This run uses the IHP SG13G2 PDK with a modified .lib file. The gates' delay, capacitance and power values were changed, so the results differ from those of the original IHP SG13G2. The other PDK files (.lef, .gds, wire RC) are unchanged.

[config.mk]
export PLATFORM = ihp-sg13g2
export DESIGN_NAME = wb_port_arbiter
export DESIGN_NICKNAME = d
export VERILOG_FILES = /design/src/rtl/wb_port_arbiter.sv
export SDC_FILE = /design/constraint.sdc
export NUM_CORES = 1
export LEC_CHECK = 0
export BUFFER_PORTS_ARGS = -buffer_cell sg13g2_buf_2
export CORE_MARGIN = 25
export CORE_UTILIZATION = 47
export CTS_BUF_LIST = sg13g2_buf_16
export DETAILED_ROUTE_END_ITERATION = 12
export LIB_FILES = /design/modified/sg13g2_stdcell_typ_1p20V_25C.lib
export PLACE_DENSITY = 0.75
export SLEW_MARGIN = 20
export SYNTH_ARGS = -nofsm -noshare
export SYNTH_HDL_FRONTEND = slang
export SYNTH_SLANG_ARGS = --single-unit
[constraint.sdc]
create_clock -name clk_i -period 2.3 [get_ports clk_i]
set_clock_uncertainty 0.15 [all_clocks]
set_input_delay 0.345 -clock clk_i [delete_from_list [all_inputs] [get_ports clk_i]]
set_output_delay 0.345 -clock clk_i [all_outputs]
set_load 0.02 [all_outputs]
[src/rtl/wb_port_arbiter.sv]
// ----------------------------------------------------------------------------
// wb_port_arbiter
//
// Round-robin writeback arbiter. NUM_REQ functional-unit result streams
// compete for NUM_WB register-file write ports. Each cycle the candidates are
// scanned starting at the round-robin pointer (wrapping modulo NUM_REQ). The
// first min(#candidates, NUM_WB) candidates found are granted. The k-th grant
// in scan order drives write port k. Write-port outputs are registered.
//
// Build option (macro WB_PORT_ARBITER_SKID_EN):
//   defined   : one-entry skid buffer per stream. req_ready_o is "entry empty"
//               taken from a flop. Latency from acceptance to write port is 2.
//   undefined : no storage. req_ready_o is the combinational grant.
//               Latency is 1.
//
// Ports:
//   clk_i       clock
//   reset_i     synchronous active-high reset
//   req_v_i     per-stream result valid
//   req_addr_i  per-stream destination physical register
//   req_data_i  per-stream result data
//   req_ready_o per-stream ready; a transfer completes on req_v_i & req_ready_o
//   wb_v_o      per-port write valid (registered)
//   wb_addr_o   per-port write address (registered, held when port idle)
//   wb_data_o   per-port write data (registered, held when port idle)
//   dup_err_o   sticky: two ports written to the same address in one cycle
// ----------------------------------------------------------------------------
module wb_port_arbiter #(
    parameter int NUM_REQ     = 4,
    parameter int NUM_WB      = 2,
    parameter int PHYS_W      = 7,
    parameter int WORD_SIZE_P = 16
) (
    input  logic                                clk_i,
    input  logic                                reset_i,
    input  logic [NUM_REQ-1:0]                  req_v_i,
    input  logic [NUM_REQ-1:0][PHYS_W-1:0]      req_addr_i,
    input  logic [NUM_REQ-1:0][WORD_SIZE_P-1:0] req_data_i,
    output logic [NUM_REQ-1:0]                  req_ready_o,
    output logic [NUM_WB-1:0]                   wb_v_o,
    output logic [NUM_WB-1:0][PHYS_W-1:0]       wb_addr_o,
    output logic [NUM_WB-1:0][WORD_SIZE_P-1:0]  wb_data_o,
    output logic                                dup_err_o
);

    localparam int RR_W = (NUM_REQ > 1) ? $clog2(NUM_REQ) : 1;

    // Candidate set and the address/data each candidate would write.
    logic [NUM_REQ-1:0]                  w_cand;
    logic [NUM_REQ-1:0][PHYS_W-1:0]      w_src_addr;
    logic [NUM_REQ-1:0][WORD_SIZE_P-1:0] w_src_data;

    // Arbitration results.
    logic [NUM_REQ-1:0]                  w_grant;
    logic [NUM_WB-1:0]                   w_port_v;
    logic [NUM_WB-1:0][RR_W-1:0]         w_port_sel;
    logic [NUM_WB-1:0][PHYS_W-1:0]       w_port_addr;
    logic [NUM_WB-1:0][WORD_SIZE_P-1:0]  w_port_data;
    logic [RR_W-1:0]                     w_last;
    logic [RR_W-1:0]                     w_rr_next;
    logic                                w_any;
    logic                                w_dup;

    logic [RR_W-1:0]                     r_rr;
    logic [NUM_WB-1:0]                   r_wb_v;
    logic [NUM_WB-1:0][PHYS_W-1:0]       r_wb_addr;
    logic [NUM_WB-1:0][WORD_SIZE_P-1:0]  r_wb_data;
    logic                                r_dup;

`ifdef WB_PORT_ARBITER_SKID_EN
    logic [NUM_REQ-1:0]                  r_skid_v;
    logic [NUM_REQ-1:0][PHYS_W-1:0]      r_skid_addr;
    logic [NUM_REQ-1:0][WORD_SIZE_P-1:0] r_skid_data;

    assign w_cand     = r_skid_v;
    assign w_src_addr = r_skid_addr;
    assign w_src_data = r_skid_data;
    // Ready is the registered "entry empty" state, forced low while in reset.
    assign req_ready_o = ~r_skid_v & {NUM_REQ{~reset_i}};

    // An entry that is full only drains; it refills at the earliest on the
    // following edge, so ready never depends on this cycle's grant.
    always_ff @(posedge clk_i) begin
        if (reset_i) begin
            r_skid_v <= '0;
        end else begin
            for (int i = 0; i < NUM_REQ; i++) begin
                if (r_skid_v[i]) begin
                    if (w_grant[i]) begin
                        r_skid_v[i] <= 1'b0;
                    end
                end else if (req_v_i[i]) begin
                    r_skid_v[i] <= 1'b1;
                end
            end
        end
    end

    // Payload needs no reset: it is only consumed behind r_skid_v.
    always_ff @(posedge clk_i) begin
        for (int i = 0; i < NUM_REQ; i++) begin
            if (!r_skid_v[i] && req_v_i[i]) begin
                r_skid_addr[i] <= req_addr_i[i];
                r_skid_data[i] <= req_data_i[i];
            end
        end
    end
`else
    assign w_cand     = req_v_i;
    assign w_src_addr = req_addr_i;
    assign w_src_data = req_data_i;
    assign req_ready_o = w_grant & {NUM_REQ{~reset_i}};
`endif

    // Scan from r_rr with wrap-around; grants fill ports 0,1,... in scan order.
    always_comb begin
        int cnt;
        int idx;
        w_grant    = '0;
        w_port_v   = '0;
        w_port_sel = '0;
        w_last     = '0;
        cnt        = 0;
        idx        = 0;
        for (int k = 0; k < NUM_REQ; k++) begin
            idx = int'(r_rr) + k;
            if (idx >= NUM_REQ) begin
                idx = idx - NUM_REQ;
            end
            for (int j = 0; j < NUM_REQ; j++) begin
                if ((j == idx) && w_cand[j] && (cnt < NUM_WB)) begin
                    w_grant[j] = 1'b1;
                    w_last     = RR_W'(j);
                    for (int p = 0; p < NUM_WB; p++) begin
                        if (p == cnt) begin
                            w_port_v[p]   = 1'b1;
                            w_port_sel[p] = RR_W'(j);
                        end
                    end
                    cnt = cnt + 1;
                end
            end
        end
    end

    always_comb begin
        for (int p = 0; p < NUM_WB; p++) begin
            w_port_addr[p] = w_src_addr[w_port_sel[p]];
            w_port_data[p] = w_src_data[w_port_sel[p]];
        end
    end

    // Any two active ports targeting the same register this cycle.
    always_comb begin
        w_dup = 1'b0;
        for (int p = 0; p < NUM_WB; p++) begin
            for (int q = p + 1; q < NUM_WB; q++) begin
                if (w_port_v[p] && w_port_v[q] && (w_port_addr[p] == w_port_addr[q])) begin
                    w_dup = 1'b1;
                end
            end
        end
    end

    assign w_any     = |w_grant;
    assign w_rr_next = (w_last == RR_W'(NUM_REQ - 1)) ? '0 : w_last + 1'b1;

    always_ff @(posedge clk_i) begin
        if (reset_i) begin
            r_rr      <= '0;
            r_wb_v    <= '0;
            r_wb_addr <= '0;
            r_wb_data <= '0;
            r_dup     <= 1'b0;
        end else begin
            if (w_any) begin
                r_rr <= w_rr_next;
            end
            r_wb_v <= w_port_v;
            // Idle ports keep their last address/data.
            for (int p = 0; p < NUM_WB; p++) begin
                if (w_port_v[p]) begin
                    r_wb_addr[p] <= w_port_addr[p];
                    r_wb_data[p] <= w_port_data[p];
                end
            end
            if (w_dup) begin
                r_dup <= 1'b1;
            end
        end
    end

    assign wb_v_o    = r_wb_v;
    assign wb_addr_o = r_wb_addr;
    assign wb_data_o = r_wb_data;
    assign dup_err_o = r_dup;

endmodule

[ihp-sg13g2_excerpts/config.mk]
# From ihp-sg13g2/config.mk (excerpt)
# The design's config.mk overrides what is set with ?=.
export DONT_USE_CELLS += \
sg13g2_lgcp_1 \
sg13g2_sighold \
sg13g2_slgcp_1 \
sg13g2_dfrbp_2
export MIN_ROUTING_LAYER    ?= Metal2
export MAX_ROUTING_LAYER    ?= Metal5
[ihp-sg13g2_excerpts/tech.lef]
# From ihp-sg13g2/lef/sg13g2_tech.lef (excerpt)
LAYER Metal2
  TYPE ROUTING ;
  DIRECTION VERTICAL ;
  PITCH 0.48 ;
  WIDTH 0.20 ;
END Metal2
LAYER Metal3
  TYPE ROUTING ;
  DIRECTION HORIZONTAL ;
  PITCH 0.42 ;
  WIDTH 0.20 ;
END Metal3
LAYER Metal4
  TYPE ROUTING ;
  DIRECTION VERTICAL ;
  PITCH 0.48 ;
  WIDTH 0.20 ;
END Metal4
LAYER Metal5
  TYPE ROUTING ;
  DIRECTION HORIZONTAL ;
  PITCH 0.42 ;
  WIDTH 0.20 ;
END Metal5
# From ihp-sg13g2/lef/sg13g2_stdcell.lef (excerpt)
SITE CoreSite
  CLASS CORE ;
  SIZE 0.48 BY 3.78 ;
END CoreSite
[ihp-sg13g2_excerpts/setRC.tcl]
# From ihp-sg13g2/setRC.tcl (excerpt)
# Resistance in kohm and capacitance in pF, per um of wire. Final timing uses extracted values instead.
set_layer_rc -layer Metal2 -resistance 2.53519E-03 -capacitance 1.69121E-04
set_layer_rc -layer Metal3 -resistance 1.54329E-03 -capacitance 1.82832E-04
set_layer_rc -layer Metal4 -resistance 6.31424E-04 -capacitance 1.66454E-04
set_layer_rc -layer Metal5 -resistance 6.84051E-04 -capacitance 8.57431E-05
set_wire_rc -signal -resistance 2.07259E-03 -capacitance 1.73072E-04
set_wire_rc -clock -resistance 2.48603E-03 -capacitance 1.44812E-04
[ihp-sg13g2_excerpts/modified/cells.lib]
/* modified .lib (not the original values) */
/* An excerpt, not the whole library; the values are the modified ones that the flow read. Cells:
   for some kinds of gate, the type with the most total area after synthesis of the first run. Some
   cells of the worst setup path after layout of the first run are included. Some of that path's
   arcs have their delay table, with only the index points near the path's slews and loads. Of an
   arc's conditions, only those that set its delay on the path are kept. Further tables are
   examples, with their first few index points only. Other cells, attributes and tables are omitted.
   */
/* /design/modified/sg13g2_stdcell_typ_1p20V_25C.lib (modified) */
library (sg13g2_stdcell_typ_1p20V_25C) {
  delay_model : table_lookup;
  capacitive_load_unit (1,pf);
  leakage_power_unit : "1pW";
  time_unit : "1ns";
  voltage_unit : "1V";
  nom_voltage : 1.2;
  power_lut_template (POWER_7x7ds1) {
    variable_1 : input_transition_time;
    variable_2 : total_output_net_capacitance;
  }
  lu_table_template (TIMING_DELAY_7x7ds1) {
    variable_1 : input_net_transition;
    variable_2 : total_output_net_capacitance;
  }
  power_lut_template (passive_POWER_7x1ds1) {
    variable_1 : input_transition_time;
  }
  cell (sg13g2_a21oi_1) {
    area : 9.072;
    cell_leakage_power : 99.595;
    pin (Y) {
      direction : "output";
      function : "!((A1*A2)+B1)";
    }
    pin (A1) {
      direction : "input";
      capacitance : 0.00198919;
    }
    pin (A2) {
      direction : "input";
      capacitance : 0.00201266;
    }
    pin (B1) {
      direction : "input";
      capacitance : 0.00189967;
    }
  }
  cell (sg13g2_a21oi_2) {
    area : 14.5152;
    pin (Y) {
      direction : "output";
      function : "!((A1*A2)+B1)";
      timing () {
        related_pin : "A1";
        timing_sense : negative_unate;
        timing_type : combinational;
        cell_fall (TIMING_DELAY_7x7ds1) {
          index_1 ("0.0966, 0.174");
          index_2 ("0.001, 0.0468, 0.078");
          values ( \
            "0.0962231, 0.265247, 0.362879", \
            "0.121805, 0.320858, 0.424112" \
          );
        }
      }
    }
    pin (A1) {
      direction : "input";
      capacitance : 0.00383661;
    }
    pin (A2) {
      direction : "input";
      capacitance : 0.00401298;
    }
    pin (B1) {
      direction : "input";
      capacitance : 0.00372247;
    }
  }
  cell (sg13g2_and2_1) {
    area : 9.072;
    cell_leakage_power : 229.809;
    pin (X) {
      direction : "output";
      function : "(A*B)";
      timing () {
        related_pin : "A";
        timing_sense : positive_unate;
        timing_type : combinational;
        cell_fall (TIMING_DELAY_7x7ds1) {
          index_1 ("0.0186, 0.0966");
          index_2 ("0.001, 0.0234");
          values ( \
            "0.0659652, 0.131389", \
            "0.105227, 0.172281" \
          );
        }
      }
    }
    pin (A) {
      direction : "input";
      capacitance : 0.00180522;
    }
    pin (B) {
      direction : "input";
      capacitance : 0.00180065;
    }
  }
  cell (sg13g2_buf_1) {
    area : 7.2576;
    cell_leakage_power : 95.9758;
    pin (X) {
      direction : "output";
      function : "A";
      timing () {
        related_pin : "A";
        timing_sense : positive_unate;
        timing_type : combinational;
        cell_rise (TIMING_DELAY_7x7ds1) {
          index_1 ("0.0186, 0.0966");
          index_2 ("0.001, 0.0234");
          values ( \
            "0.0631201, 0.14645", \
            "0.105377, 0.18952" \
          );
        }
      }
    }
    pin (A) {
      direction : "input";
      capacitance : 0.00224076;
    }
  }
  cell (sg13g2_dfrbpq_1) {
    area : 48.9888;
    cell_leakage_power : 811.72;
    pin (Q) {
      direction : "output";
      function : "IQ";
    }
    pin (CLK) {
      direction : "input";
      capacitance : 0.00224344;
      internal_power () {
        rise_power (passive_POWER_7x1ds1) {
          index_1 ("0.0186, 0.0966, 0.174");
          values ( \
            "0.0101631, 0.00980766, 0.00983195" \
          );
        }
      }
    }
    pin (D) {
      direction : "input";
      capacitance : 0.00114989;
    }
    pin (RESET_B) {
      direction : "input";
      capacitance : 0.00412019;
    }
    ff (IQ,IQN) {
      clear : "RESET_B'";
      clocked_on : "CLK";
      next_state : "D";
    }
  }
  cell (sg13g2_dfrbpq_2) {
    area : 50.8032;
    pin (Q) {
      direction : "output";
      function : "IQ";
      timing () {
        related_pin : "CLK";
        timing_sense : non_unate;
        timing_type : rising_edge;
        cell_fall (TIMING_DELAY_7x7ds1) {
          index_1 ("0.0186, 0.0966, 0.174");
          index_2 ("0.001, 0.0468");
          values ( \
            "0.185144, 0.254378", \
            "0.226854, 0.296008", \
            "0.254954, 0.324102" \
          );
        }
      }
    }
    pin (CLK) {
      direction : "input";
      capacitance : 0.00225104;
    }
    pin (D) {
      direction : "input";
      capacitance : 0.00115286;
    }
    pin (RESET_B) {
      direction : "input";
      capacitance : 0.00415588;
    }
    ff (IQ,IQN) {
      clear : "RESET_B'";
      clocked_on : "CLK";
      next_state : "D";
    }
  }
  cell (sg13g2_inv_1) {
    area : 5.4432;
    cell_leakage_power : 114.666;
    pin (Y) {
      direction : "output";
      function : "!(A)";
      timing () {
        related_pin : "A";
        timing_sense : negative_unate;
        timing_type : combinational;
        cell_rise (TIMING_DELAY_7x7ds1) {
          index_1 ("0.0186, 0.0966, 0.174");
          index_2 ("0.001, 0.0234");
          values ( \
            "0.0324922, 0.134137", \
            "0.0629368, 0.201259", \
            "0.0781457, 0.254427" \
          );
        }
      }
    }
    pin (A) {
      direction : "input";
      capacitance : 0.00240866;
    }
  }
  cell (sg13g2_mux4_1) {
    area : 38.1024;
    cell_leakage_power : 492.874;
    pin (X) {
      direction : "output";
      function : "(A0*(!S0*!S1))+(A1*(S0*!S1))+(A2*(!S0*S1))+(A3*(S0*S1))";
      timing () {
        related_pin : "S0";
        timing_sense : negative_unate;
        timing_type : combinational;
        when : "(A2 * !A3 * S1)";
        cell_fall (TIMING_DELAY_7x7ds1) {
          index_1 ("0.0186, 0.0966");
          index_2 ("0.001, 0.0234");
          values ( \
            "0.276666, 0.391606", \
            "0.332888, 0.447628" \
          );
        }
      }
      internal_power () {
        related_pin : "S1";
        rise_power (POWER_7x7ds1) {
          index_1 ("0.0186, 0.0966, 0.174");
          index_2 ("0.001, 0.0234, 0.039");
          values ( \
            "0.00914686, 0.00951487, 0.00957109", \
            "0.00950774, 0.00995349, 0.00998277", \
            "0.00984224, 0.0101794, 0.0102679" \
          );
        }
      }
    }
    pin (A0) {
      direction : "input";
      capacitance : 0.0021981;
    }
    pin (A1) {
      direction : "input";
      capacitance : 0.00218019;
    }
    pin (A2) {
      direction : "input";
      capacitance : 0.00219703;
    }
    pin (A3) {
      direction : "input";
      capacitance : 0.00224582;
    }
    pin (S0) {
      direction : "input";
      capacitance : 0.00651654;
    }
    pin (S1) {
      direction : "input";
      capacitance : 0.00396426;
    }
  }
  cell (sg13g2_nand2_1) {
    area : 7.2576;
    cell_leakage_power : 73.121;
    pin (Y) {
      direction : "output";
      function : "!(A*B)";
      internal_power () {
        related_pin : "B";
        rise_power (POWER_7x7ds1) {
          index_1 ("0.0186, 0.0966");
          index_2 ("0.001, 0.0234, 0.039");
          values ( \
            "0.00303068, 0.0032599, 0.00322156", \
            "0.00279366, 0.0030484, 0.00305648" \
          );
        }
      }
    }
    pin (A) {
      direction : "input";
      capacitance : 0.00216445;
    }
    pin (B) {
      direction : "input";
      capacitance : 0.00223359;
    }
  }
  cell (sg13g2_nand4_1) {
    area : 10.8864;
    pin (Y) {
      direction : "output";
      function : "!(A*B*C*D)";
      timing () {
        related_pin : "B";
        timing_sense : negative_unate;
        timing_type : combinational;
        cell_fall (TIMING_DELAY_7x7ds1) {
          index_1 ("0.0186, 0.0966, 0.174");
          index_2 ("0.001, 0.0234");
          values ( \
            "0.134612, 0.470984", \
            "0.183528, 0.531515", \
            "0.218363, 0.588915" \
          );
        }
      }
    }
    pin (A) {
      direction : "input";
      capacitance : 0.00215327;
    }
    pin (B) {
      direction : "input";
      capacitance : 0.00225775;
    }
    pin (C) {
      direction : "input";
      capacitance : 0.0022718;
    }
    pin (D) {
      direction : "input";
      capacitance : 0.00224951;
    }
  }
  cell (sg13g2_nor2_1) {
    area : 7.2576;
    cell_leakage_power : 132.678;
    pin (Y) {
      direction : "output";
      function : "!(A+B)";
    }
    pin (A) {
      direction : "input";
      capacitance : 0.00212848;
    }
    pin (B) {
      direction : "input";
      capacitance : 0.00204334;
    }
  }
  cell (sg13g2_nor4_2) {
    area : 21.7728;
    pin (Y) {
      direction : "output";
      function : "!(A+B+C+D)";
      timing () {
        related_pin : "D";
        timing_sense : negative_unate;
        timing_type : combinational;
        cell_rise (TIMING_DELAY_7x7ds1) {
          index_1 ("0.0186, 0.0966");
          index_2 ("0.001, 0.0468, 0.078");
          values ( \
            "0.0996254, 0.543862, 0.8394", \
            "0.13846, 0.58485, 0.88153" \
          );
        }
      }
    }
    pin (A) {
      direction : "input";
      capacitance : 0.00403122;
    }
    pin (B) {
      direction : "input";
      capacitance : 0.00400201;
    }
    pin (C) {
      direction : "input";
      capacitance : 0.00397044;
    }
    pin (D) {
      direction : "input";
      capacitance : 0.00387378;
    }
  }
  cell (sg13g2_o21ai_1) {
    area : 9.072;
    cell_leakage_power : 144.37;
    pin (Y) {
      direction : "output";
      function : "!((A1+A2)*B1)";
      timing () {
        related_pin : "A1";
        timing_sense : negative_unate;
        timing_type : combinational;
        cell_rise (TIMING_DELAY_7x7ds1) {
          index_1 ("0.174, 0.3294");
          index_2 ("0.001, 0.0234");
          values ( \
            "0.18677, 0.465375", \
            "0.229895, 0.548614" \
          );
        }
      }
    }
    pin (A1) {
      direction : "input";
      capacitance : 0.00276467;
    }
    pin (A2) {
      direction : "input";
      capacitance : 0.00273929;
    }
    pin (B1) {
      direction : "input";
      capacitance : 0.0026319;
    }
  }
  cell (sg13g2_or2_1) {
    area : 9.072;
    cell_leakage_power : 118.342;
    pin (X) {
      direction : "output";
      function : "(A+B)";
      timing () {
        related_pin : "A";
        timing_sense : positive_unate;
        timing_type : combinational;
        cell_rise (TIMING_DELAY_7x7ds1) {
          index_1 ("0.0186, 0.0966, 0.174");
          index_2 ("0.001, 0.0234");
          values ( \
            "0.062567, 0.135799", \
            "0.103819, 0.177631", \
            "0.130422, 0.205199" \
          );
        }
      }
    }
    pin (A) {
      direction : "input";
      capacitance : 0.00219719;
    }
    pin (B) {
      direction : "input";
      capacitance : 0.00204444;
    }
  }
  cell (sg13g2_tiehi) {
    area : 7.2576;
    cell_leakage_power : 80.7119;
    pin (L_HI) {
      direction : "output";
      function : "1";
    }
  }
  cell (sg13g2_xnor2_1) {
    area : 14.5152;
    cell_leakage_power : 241.511;
    pin (Y) {
      direction : "output";
      function : "!(A^B)";
      timing () {
        related_pin : "B";
        timing_sense : non_unate;
        timing_type : combinational;
        cell_rise (TIMING_DELAY_7x7ds1) {
          index_1 ("0.0186, 0.0966, 0.174");
          index_2 ("0.001, 0.0234");
          values ( \
            "0.0499684, 0.191023", \
            "0.0799654, 0.229196", \
            "0.0987783, 0.265527" \
          );
        }
      }
    }
    pin (A) {
      direction : "input";
      capacitance : 0.004385;
    }
    pin (B) {
      direction : "input";
      capacitance : 0.00396888;
    }
  }
}
The following results are with the modified .lib, not the original.
The excerpt's cells in the synthesized netlist of the first run
Instances and area
  dfrbpq_1: count 51, total area 2498.4 sq um
  mux4_1: count 46, total area 1752.7 sq um
  nand2_1: count 104, total area 754.8 sq um
  a21oi_1: count 55, total area 499.0 sq um
  o21ai_1: count 20, total area 181.4 sq um
  buf_1: count 20, total area 145.2 sq um
  xnor2_1: count 7, total area 101.6 sq um
  nor2_1: count 11, total area 79.8 sq um
  and2_1: count 6, total area 54.4 sq um
  nand4_1: count 3, total area 32.7 sq um
  inv_1: count 5, total area 27.2 sq um
  nor4_2: count 1, total area 21.8 sq um
  or2_1: count 2, total area 18.1 sq um
  a21oi_2: count 1, total area 14.5 sq um
  tiehi: count 1, total area 7.3 sq um
  types not in the excerpt (16): count 47, total area 634.9 sq um
  all cells: count 380, total area 6823.8 sq um

Slew, load and delay along the final worst setup path of the first run
Loads are pin plus wire capacitance. Wire resistance can move a delay away from a plain table lookup.
Start of the path
  path type: register -> register
  clock arrival at the launching flip-flop: 0.2120 ns
Arc by arc
  dfrbpq_2: arc CLK->Q, transitions rise->fall, input wire delay 0.0000 ns, input transition 0.0315 ns, output load 0.0180 pF, arc delay 0.2175 ns
  buf_2: arc A->X, transitions fall->fall, input wire delay 0.0002 ns, input transition 0.0446 ns, output load 0.0245 pF, arc delay 0.1330 ns
  and2_1: arc A->X, transitions fall->fall, input wire delay 0.0003 ns, input transition 0.0631 ns, output load 0.0073 pF, arc delay 0.1070 ns
  a22oi_1: arc B2->Y, transitions fall->rise, input wire delay 0.0001 ns, input transition 0.0392 ns, output load 0.0078 pF, arc delay 0.1468 ns
  a21oi_2: arc A1->Y, transitions rise->fall, input wire delay 0.0001 ns, input transition 0.1572 ns, output load 0.0068 pF, arc delay 0.1406 ns
  nor4_2: arc D->Y, transitions fall->rise, input wire delay 0.0001 ns, input transition 0.0932 ns, output load 0.0114 pF, arc delay 0.2377 ns
  buf_8: arc A->X, transitions rise->rise, input wire delay 0.0001 ns, input transition 0.2508 ns, output load 0.0505 pF, arc delay 0.1986 ns
  buf_1: arc A->X, transitions rise->rise, input wire delay 0.0012 ns, input transition 0.0587 ns, output load 0.0108 pF, arc delay 0.1216 ns
  mux4_1: arc S0->X, transitions rise->fall, input wire delay 0.0001 ns, input transition 0.0676 ns, output load 0.0074 pF, arc delay 0.3449 ns
  xnor2_1: arc B->Y, transitions fall->rise, input wire delay 0.0001 ns, input transition 0.0713 ns, output load 0.0037 pF, arc delay 0.0880 ns
  nand4_1: arc B->Y, transitions rise->fall, input wire delay 0.0000 ns, input transition 0.0721 ns, output load 0.0080 pF, arc delay 0.2755 ns
  o21ai_1: arc A1->Y, transitions fall->rise, input wire delay 0.0001 ns, input transition 0.2406 ns, output load 0.0020 pF, arc delay 0.2189 ns
End of the path
  data arrival time: 2.4444 ns
  data required time: 2.1976 ns
  path slack: -0.2469 ns

The following results are with the modified .lib, not the original.
==> impl_metrics.yaml, run 1 <==
clock_tree:
  ctsLongestPathBuffers: 2
  path_clk_slew_ns: 0.03
  cts_tree: "built"
  clkSinkCount: 51
  cts_buffers: 9
  cts_root_buffer: "buf_16"
  clock_latency_ns: 0.21
  cts_max_level: 3
logic_synthesis:
  ys_types: 31
  synth_warnings: 1
  netlist_area_um2: 6820
  synth_cells: 380
  synth_common_cells: "nand2_1 (104), a21oi_1 (55), dfrbpq_1 (51), mux4_1 (46)"
  synth_area_leaders: "dfrbpq_1 (37%), mux4_1 (26%), nand2_1 (11%)"
  synth_top_area_share_pct: 36.6
  yosysMostFrequentCell: "nand2_1"
  ys_seq_area_share_pct: 36.6
  syn_avg_cell_area_um2: 18.0
  yosysTopAreaCell: "dfrbpq_1"
  synth_ff_type: "dfrbpq_1"
  ys_ff_latch: 51
floorplanning:
  core_um2: 14100
  ios: 151
  tap_cells: 0
  dieArea_um2: 29100
  die_h_um: 170
  die_x_um: 170
  start_util_pct: 48.5
  rows: 31
global_routing:
  grt_pass1_vias: 3907
  grt_pass1_wl_um: 28700
  grt_remaining_overflow: 0
  antenna_found_initial: 0
  track_usage_pct: 8.91
  grt_max_degree: 9
critical_path:
  ff2ff_path_depth: 11
  r2r_slack_ns: -0.25
  r2r_end: "dup_err_o"
  cp_cell_sequence: "buf_2, and2_1, a22oi_1, a21oi_2, nor4_2, buf_8, buf_1, mux4_1, xnor2_1, nand4_1, o21ai_1"
  start_kind: "flip-flop"
  cp_max_fo: 8
  slowest_stage: "mux4_1"
  critical_path_required_ns: 2.20
  endpoint_kind: "flip-flop"
  path_class: "reg -> reg"
  crit_path_max_incr_delay_ns: 0.34
  critical_path_arrival_ns: 2.44
  startpoint: "r_rr[1]"
  worstReg2RegStart: "r_rr[1]"
power:
  cellPowerDensity_nw_per_um2: 319
  p_leak_nw: 411
  vdd_drop_max_mv: 5.71
  power_mw: 3.25
sta:
  post-route-period-util_pct: 111
  setup_slack_ns: -0.247
  fmax_mhz: 393
  max_slew_margin_pct: 88.7
  worst_slew_pin_slew_ns: 0.283
  min_period_ns: 2.55
  drv_fanout: 0
  fin_tns_setup_ns: -1.08
  final_hold_viol_count: 0
  maxSlewViolCount: 0
  setup_viol: 14
  rsz0062_at_grt: "true"
flow_run:
  drv_cap: 0
drt:
  post_drt_wl_per_cell_um: 29.1
  drt_pre_antenna_iters: 4
  vias_per_cell: 5.76
  vias: 3925
  ant_nets: 0
  dr.first_iter.drc_count: 258
  drt-total-wl_um: 19800
  drc: 0
finish:
  final_nets: 777
  syn_to_final_growth_pct: 49.4
  antenna_cells: 0
  regArea_um2: 2500
  num-fill-cells: 624
  multi_input_area_um2: 3980
  drive_above_1_share_pct: 37.2
status:
  status: "finished, violations left"
  violations: "negative setup slack"
placed_design:
  gp_congestion: 0.588
  numPortBuffers: 150
  dpl.hpwl_um: 16200
worst_hold_path:
  min_to: "r_rr[0]"
  hold_depth: 1
  worstHoldStart: "r_rr[0]"
  hold_path_class: "reg -> reg"
where the power goes:
part	switching (mW)	internal, mW
Combinational	0.409	0.702
Clock	0.252	0.635
Sequential	0.0313	1.22
Total	0.692	2.56
registers in the layout (all words and copies together) (netlist names):
name       flops
r_rr           2
dup_err_o      1
wb_data_o     32
wb_v_o         2
wb_addr_o     14
layout by cell type (no fill, tap or decap), types with 2 or more instances in the layout:
cell type	n
a21oi_1	36
a21oi_2	20
a221oi_1	6
a22oi_1	3
and2_1	6
buf_1	84
buf_16	12
buf_2	164
buf_8	26
dfrbpq_1	50
inv_1	9
inv_2	3
mux4_1	46
nand2_1	82
nand2_2	23
nand2b_1	4
nand4_1	3
nor2_1	10
nor2_2	2
nor2b_1	3
nor3_1	2
o21ai_1	20
or2_1	2
tiehi	51
xnor2_1	7
what timing repair did:
item                                   4_1_cts  5_1_grt
hold buffers                                 0        0
setup endpoints to repair                   24       35
resized for setup                           10       66
endpoints found under the hold margin        0        0
pin swaps                                    5       21
setup buffers                                9       24
cell type report:
cell class,count,area share [%]
clock buffers,9,4.00
clock inverters,5,0.267
inverters,7,0.427
multi-input cells,281,39.1
tie cells,51,3.63
repair buffers,278,28.1
flip-flops and latches,51,24.5
through the flow:
step / utilization, % / worst slack [ns] / instance area, um^2 / std cells / hold slack [ns]
floorplan: - / -0.134 / 7190 / 430 / 0.259
global route: 72.5 / -0.412 / 10200 / 682 / 0.240
detailed placement: 64.7 / -0.481 / 9100 / 637 / 0.216
CTS: 68.8 / -0.168 / 9670 / 660 / 0.227
finish: 72.5 / -0.247 / 10200 / 682 / 0.224
global placement: 64.7 / -0.326 / 9100 / 637 / 0.216
critical path, delay by kind of cell, from the launching register on:
family	cells	cell delay (ns)
buf+inv	3	0.45
xor+xnor	1	0.09
flops	1	0.22
mux	1	0.34
compound gates	3	0.51
simple gates	3	0.63
per-layer routing:
metal	up-vias	GRT usage (%)	wire length (um)	part of all wire, %
Metal5	-	0	0	0
Metal4	0	0	852	4.3
Metal3	130	11.9	7480	38
Metal2	1788	25.3	11500	58
Metal1	2007	-	-	-
worst max path at each step:
| stage | end | slack (ns) | cells after the start |
|---|---|---|---|
| 2_1_floorplan | dup_err_o | -0.13 | 12 |
| 4_1_cts | dup_err_o | -0.17 | 11 |
| 3_3_place_gp | dup_err_o | -0.33 | 11 |
| 5_1_grt | dup_err_o | -0.41 | 11 |
| 3_5_place_dp | dup_err_o | -0.48 | 12 |
| 6_report | dup_err_o | -0.25 | 11 |
kinds of logic (layout without fill, tap and decap cells):
group / Yosys count / after routing / synth area share [%]
compound gates: 86 / 86 / 12.1
xor+xnor: 7 / 7 / 1.49
buf+inv: 47 / 299 / 7.68
flops: 51 / 51 / 36.6
mux: 47 / 47 / 26.0
other cells: 1 / 51 / 0.106
simple gates: 141 / 141 / 16.0
Note: power is estimated with default switching activity, not from simulation.
==> run 2, diff against run 1 <==
--- a/config.mk
+++ b/config.mk
@@ -6,12 +6,14 @@
 export NUM_CORES = 1
 export LEC_CHECK = 0
 export BUFFER_PORTS_ARGS = -buffer_cell sg13g2_buf_2
+export CAP_MARGIN = 20
 export CORE_MARGIN = 25
 export CORE_UTILIZATION = 47
 export CTS_BUF_LIST = sg13g2_buf_16
 export DETAILED_ROUTE_END_ITERATION = 12
 export LIB_FILES = /design/modified/sg13g2_stdcell_typ_1p20V_25C.lib
 export PLACE_DENSITY = 0.75
+export SKIP_LAST_GASP = 1
 export SLEW_MARGIN = 20
 export SYNTH_ARGS = -nofsm -noshare
 export SYNTH_HDL_FRONTEND = slang
The following results are with the modified .lib, not the original.
==> impl_metrics.yaml, run 2 (same netlist as run 1, synthesis figures left out) <==
critical_path:
  start_kind: "flip-flop"
  path_depth: 11
  endpoint_kind: "flip-flop"
  ff2ff_path_depth: 11
  cp_cell_sequence: "buf_2, and2_1, a22oi_1, a21oi_2, nor4_2, buf_8, buf_1, mux4_1, xnor2_1, nand4_1, o21ai_1"
  cpLargestDelayFamily: "simple AND/OR/NAND/NOR gates"
  cp_max_fo: 8
  critical_path_required_ns: 2.20
  path_buf_inv: 3
  slowest_stage: "mux4_1"
  path_class: "reg -> reg"
  critical_path_arrival_ns: 2.44
  crit_path_max_incr_delay_ns: 0.34
placed_design:
  dpl.hpwl_um: 16200
  place_inst: 637
  dpl_cell_area_um2: 9100
  numPortBuffers: 150
  gp_congestion: 0.588
floorplanning:
  die_x_um: 170
  tap_cells: 0
  ios: 151
  die_h_um: 170
  core_um2: 14100
  start_util_pct: 48.5
  dieArea_um2: 29100
  rows: 31
finish:
  final_cell_area_um2: 10200
  largest_register_ffs: 32
  final_cell_count_no_fill: 682
  final_nets: 777
  most-common-layout-cells: "buf_2 (163), buf_1 (85), nand2_1 (82)"
  final_common_cell: "buf_2"
  antenna_cells: 0
  drive_above_1_share_pct: 37.0
  syn_to_final_growth_pct: 49.3
drt:
  post_drt_wl_per_cell_um: 29.1
  ant_nets: 0
  drt-total-wl_um: 19800
  drc: 0
  drt_pre_antenna_iters: 4
  vias: 3945
  vias_per_cell: 5.78
  dr.first_iter.drc_count: 278
status:
  status: "finished, violations left"
  violations: "negative setup slack"
clock_tree:
  ctsLongestPathBuffers: 2
  postCtsHoldBufs: 0
  cts_max_level: 3
  cts_tree: "built"
  cts_root_buffer: "buf_16"
  path_clk_slew_ns: 0.03
  cts_buffers: 9
  clkSinkCount: 51
  clock_latency_ns: 0.21
sta:
  setup_slack_ns: -0.238
  min_period_ns: 2.54
  maxSlewViolCount: 0
  holdWs_ns: 0.222
  final_hold_viol_count: 0
  max_slew_margin_pct: 88.7
  fmax_mhz: 394
  setup_viol: 14
  rsz0062_at_grt: "true"
  post-route-period-util_pct: 110
  worst_slew_pin_slew_ns: 0.283
  drv_fanout: 0
worst_hold_path:
  hold_path_class: "reg -> reg"
  hold_depth: 1
power:
  switchingPower_mw: 0.691
  cellPowerDensity_nw_per_um2: 319
  power_mw: 3.25
  internal_power_mw: 2.56
  vdd_drop_max_mv: 5.71
  p_leak_nw: 411
  pwr-share-seq_pct: 38.6
  pwr-share-clk_pct: 27.2
  pwr-share-comb_pct: 34.2
  swShare_pct: 21.3
global_routing:
  grt_pass1_vias: 3907
  antenna_found_initial: 0
  grt_remaining_overflow: 0
  grt_pass1_wl_um: 28700
  track_usage_pct: 8.91
  grt_max_degree: 9
flow_run:
  drv_cap: 0
[run 2: cell count changes in the layout (fill, tap and decap cells not counted)]
cell,delta
a21oi_1,+1
buf_1,+1
a21oi_2,-1
buf_2,-1
[run 2: stage by stage]
step           worst slack [ns]  util (%)  TNS, ns
2_1_floorplan            -0.134         -   -0.653
3_3_place_gp             -0.326      64.7    -5.22
3_5_place_dp             -0.481      64.7    -8.49
4_1_cts                  -0.168      68.8   -0.840
5_1_grt                  -0.412      72.5    -3.88
6_report                 -0.238      72.5    -1.02
[run 2: worst paths after layout]
check	start	endpoint	slack, ns
setup / recovery	r_rr[1]	dup_err_o	-0.24
hold / removal	r_rr[0]	r_rr[0]	0.22
setup reg to reg	r_rr[1]	dup_err_o	-0.24
hold reg to reg	r_rr[0]	r_rr[0]	0.22
[run 2: what timing repair did]
action,4_1_cts,5_1_grt
pin swaps,5,20
endpoints found under the setup margin,24,35
hold endpoints to repair,0,0
setup buffers,9,24
gates resized for setup,10,64
[run 2: power groups by stage]
| stage | clock network [mW] | logic, mW | registers, mW |
|---|---|---|---|
| final | 0.886 | 1.11 | 1.25 |
| after global routing | 0.930 | 1.18 | 1.26 |
| after CTS | 0.898 | 1.00 | 1.25 |
| after detailed placement | 0 | 0.979 | 1.26 |
| after global placement | 0 | 0.961 | 1.26 |
| after floorplan | 0 | 0.585 | 1.31 |
[run 2: layout make-up]
| cell class | instances | area (um^2) |
|---|---|---|
| Fill cell | 625 | 3870 |
| Clock buffer | 9 | 408 |
| Inverter | 7 | 43.5 |
| Sequential cell | 51 | 2500 |
| Clock inverter | 5 | 27.2 |
| Timing Repair Buffer | 278 | 2860 |
| Tie cell | 51 | 370 |
| Multi-Input combinational cell | 281 | 3980 |
[run 2: layer usage]
metal	vias to the layer above	global-route usage [%]	wire [um]
Metal5	-	0	0
Metal4	0	0	954
Metal3	153	11.9	7460
Metal2	1785	25.3	11400
Metal1	2007	-	-
==> run 3, diff against run 2 <==
--- a/config.mk
+++ b/config.mk
@@ -5,14 +5,15 @@
 export SDC_FILE = /design/constraint.sdc
 export NUM_CORES = 1
 export LEC_CHECK = 0
+export ABC_AREA = 1
 export BUFFER_PORTS_ARGS = -buffer_cell sg13g2_buf_2
 export CAP_MARGIN = 20
 export CORE_MARGIN = 25
-export CORE_UTILIZATION = 47
+export CORE_UTILIZATION = 49
 export CTS_BUF_LIST = sg13g2_buf_16
 export DETAILED_ROUTE_END_ITERATION = 12
 export LIB_FILES = /design/modified/sg13g2_stdcell_typ_1p20V_25C.lib
-export PLACE_DENSITY = 0.75
+export PLACE_DENSITY = 0.76
 export SKIP_LAST_GASP = 1
 export SLEW_MARGIN = 20
 export SYNTH_ARGS = -nofsm -noshare
The following results are with the modified .lib, not the original.
==> impl_metrics.yaml, run 3 <==
status:
  status: "finished, violations left"
  violations: "negative setup slack"
sta:
  setup_slack_ns: -3.88
  fmax_mhz: 162
  rsz0062_at_grt: "true"
  max_slew_margin_pct: 80.2
  final_hold_viol_count: 0
  min_period_ns: 6.18
  maxSlewViolCount: 0
  worst_slew_pin_slew_ns: 0.497
  setup_viol: 55
  post-route-period-util_pct: 269
  drv_fanout: 0
critical_path:
  path_buf_inv: 11
  r2r_end: "dup_err_o"
  critical_path_arrival_ns: 6.10
  startpoint: "r_rr[0]"
  endpoint_kind: "flip-flop"
  slowest_stage: "nand4_1"
  worstReg2RegStart: "r_rr[0]"
  ff2ff_path_depth: 35
  cp_max_fo: 4
  crit_path_max_incr_delay_ns: 0.34
  path_class: "reg -> reg"
  r2r_slack_ns: -3.88
  start_kind: "flip-flop"
  critical_path_required_ns: 2.22
  crit_top_cell: "nor2_2"
  cpLargestDelayFamily: "simple AND/OR/NAND/NOR gates"
finish:
  largest_register_ffs: 32
  final_common_cell: "buf_1"
  most-common-layout-cells: "buf_1 (238), buf_2 (179), o21ai_1 (96)"
  drive_above_1_share_pct: 41.3
  antenna_cells: 0
  final_nets: 1274
  syn_to_final_growth_pct: 79.0
  final_cell_count_no_fill: 1181
  num-fill-cells: 424
logic_synthesis:
  netlist_area_um2: 7970
  ys_types: 34
  synth_ff_type: "dfrbpq_1"
  syn_avg_cell_area_um2: 11.7
  synth_warnings: 1
  ys_seq_area_share_pct: 31.3
  yosysMostFrequentCell: "a21oi_1"
  synth_top_area_share_pct: 31.3
  synth_area_leaders: "dfrbpq_1 (31%), a21oi_1 (14%), o21ai_1 (11%)"
  synth_cells: 681
  ys_ff_latch: 51
  synth_common_cells: "a21oi_1 (122), o21ai_1 (96), nor2_1 (78), inv_1 (73), nand2_1 (57)"
  yosysTopAreaCell: "dfrbpq_1"
clock_tree:
  clkSinkCount: 51
  cts_root_buffer: "buf_16"
  cts_tree: "built"
  ctsLongestPathBuffers: 2
  cts_buffers: 9
  postCtsHoldBufs: 0
  path_clk_slew_ns: 0.03
  clock_latency_ns: 0.21
  cts_max_level: 3
floorplanning:
  start_util_pct: 50.4
  die_x_um: 178
  ios: 151
  rows: 33
  tap_cells: 0
  dieArea_um2: 31500
  die_h_um: 178
  core_um2: 15800
worst_hold_path:
  min_to: "r_rr[0]"
  worstHoldStart: "reset_i"
  hold_depth: 2
  hold_path_class: "in -> reg"
drt:
  drt-total-wl_um: 38800
  dr_wl_metal4_um: 7590
  top_layer: "Metal5"
  post_drt_wl_per_cell_um: 32.8
  drc: 0
  vias: 7843
  routed-wl-metal3_um: 15000
  metal2Wirelength_um: 16000
  vias_per_cell: 6.64
  dr.first_iter.drc_count: 914
  ant_nets: 0
  drt_pre_antenna_iters: 6
placed_design:
  place_inst: 1005
  post-place-ws_ns: -2.86
  gp_congestion: 0.625
  numPortBuffers: 150
  dpl.hpwl_um: 21300
global_routing:
  grt_max_degree: 9
  grt_remaining_overflow: 0
  antenna_found_initial: 0
  grt_pass1_vias: 6825
  grt_pass1_wl_um: 48900
  track_usage_pct: 13.8
flow_run:
  drv_cap: 0
run 3: cell types whose count changed after synthesis, moves of 7 or more:
cell / delta
o21ai_1: +76
inv_1: +68
a21oi_1: +67
nor2_1: +67
nor3_1: +48
nand2_1: -47
mux4_1: -46
buf_1: +16
and2_1: +13
nand2_2: +11
nand3_1: +8
nor2b_1: +7
run 3: metrics by stage:
stage | hold WS, ns | util [%] | setup TNS [ns] | instance area [um^2]
CTS | 0.200 | 84.2 | -122.00 | 13300
global route | 0.213 | 90.3 | -195.80 | 14300
detailed placement | 0.192 | 68.3 | -135.05 | 10800
global placement | 0.183 | 68.3 | -117.32 | 10800
floorplan | 0.242 | - | -92.22 | 8630
finish | 0.233 | 90.3 | -186.03 | 14300
run 3: cells by family (layout without fill, tap and decap cells):
kind of cell / Yosys count / after routing / share of synthesized area [%]
simple gates: 259 / 259 / 27.7
compound gates: 233 / 233 / 27.4
buf+inv: 122 / 572 / 10.7
flops: 51 / 51 / 31.3
xor+xnor: 15 / 15 / 2.73
other cells: 1 / 51 / 0.0910
run 3: worst max-delay path by stage:
stage | end | slack, ns | cells after the start
after global placement | dup_err_o | -2.53 | 27
after floorplan | dup_err_o | -2.09 | 24
final | dup_err_o | -3.88 | 35
after CTS | dup_err_o | -2.55 | 30
after detailed placement | dup_err_o | -2.86 | 30
after global routing | dup_err_o | -4.05 | 34
run 3: repair_timing:
item	CTS	global route
gates resized for setup	180	140
setup buffers	157	103
endpoints found under the setup margin	55	55
pin swaps	66	97
run 3: layer usage:
layer	vias up	global-route usage [%]
Metal5	-	0
Metal2	3593	34.3
Metal1	3266	-
Metal3	939	19.0
Metal4	45	4.02
run 3: cell type report:
| class | instances | area [um^2] | share of cell area, % |
|---|---|---|---|
| clock inverters | 7 | 38.1 | 0.267 |
| inverters | 79 | 532 | 3.72 |
| flip-flops and latches | 51 | 2500 | 17.5 |
| clock buffers | 9 | 408 | 2.86 |
| multi-input cells | 507 | 5590 | 39.1 |
| tie cells | 51 | 370 | 2.59 |
| repair buffers | 477 | 4840 | 33.9 |
Power of run 3 is left out: the tool's default activity adds up to more than one toggle a clock period on the data nets, which glitch-free logic cannot reach.
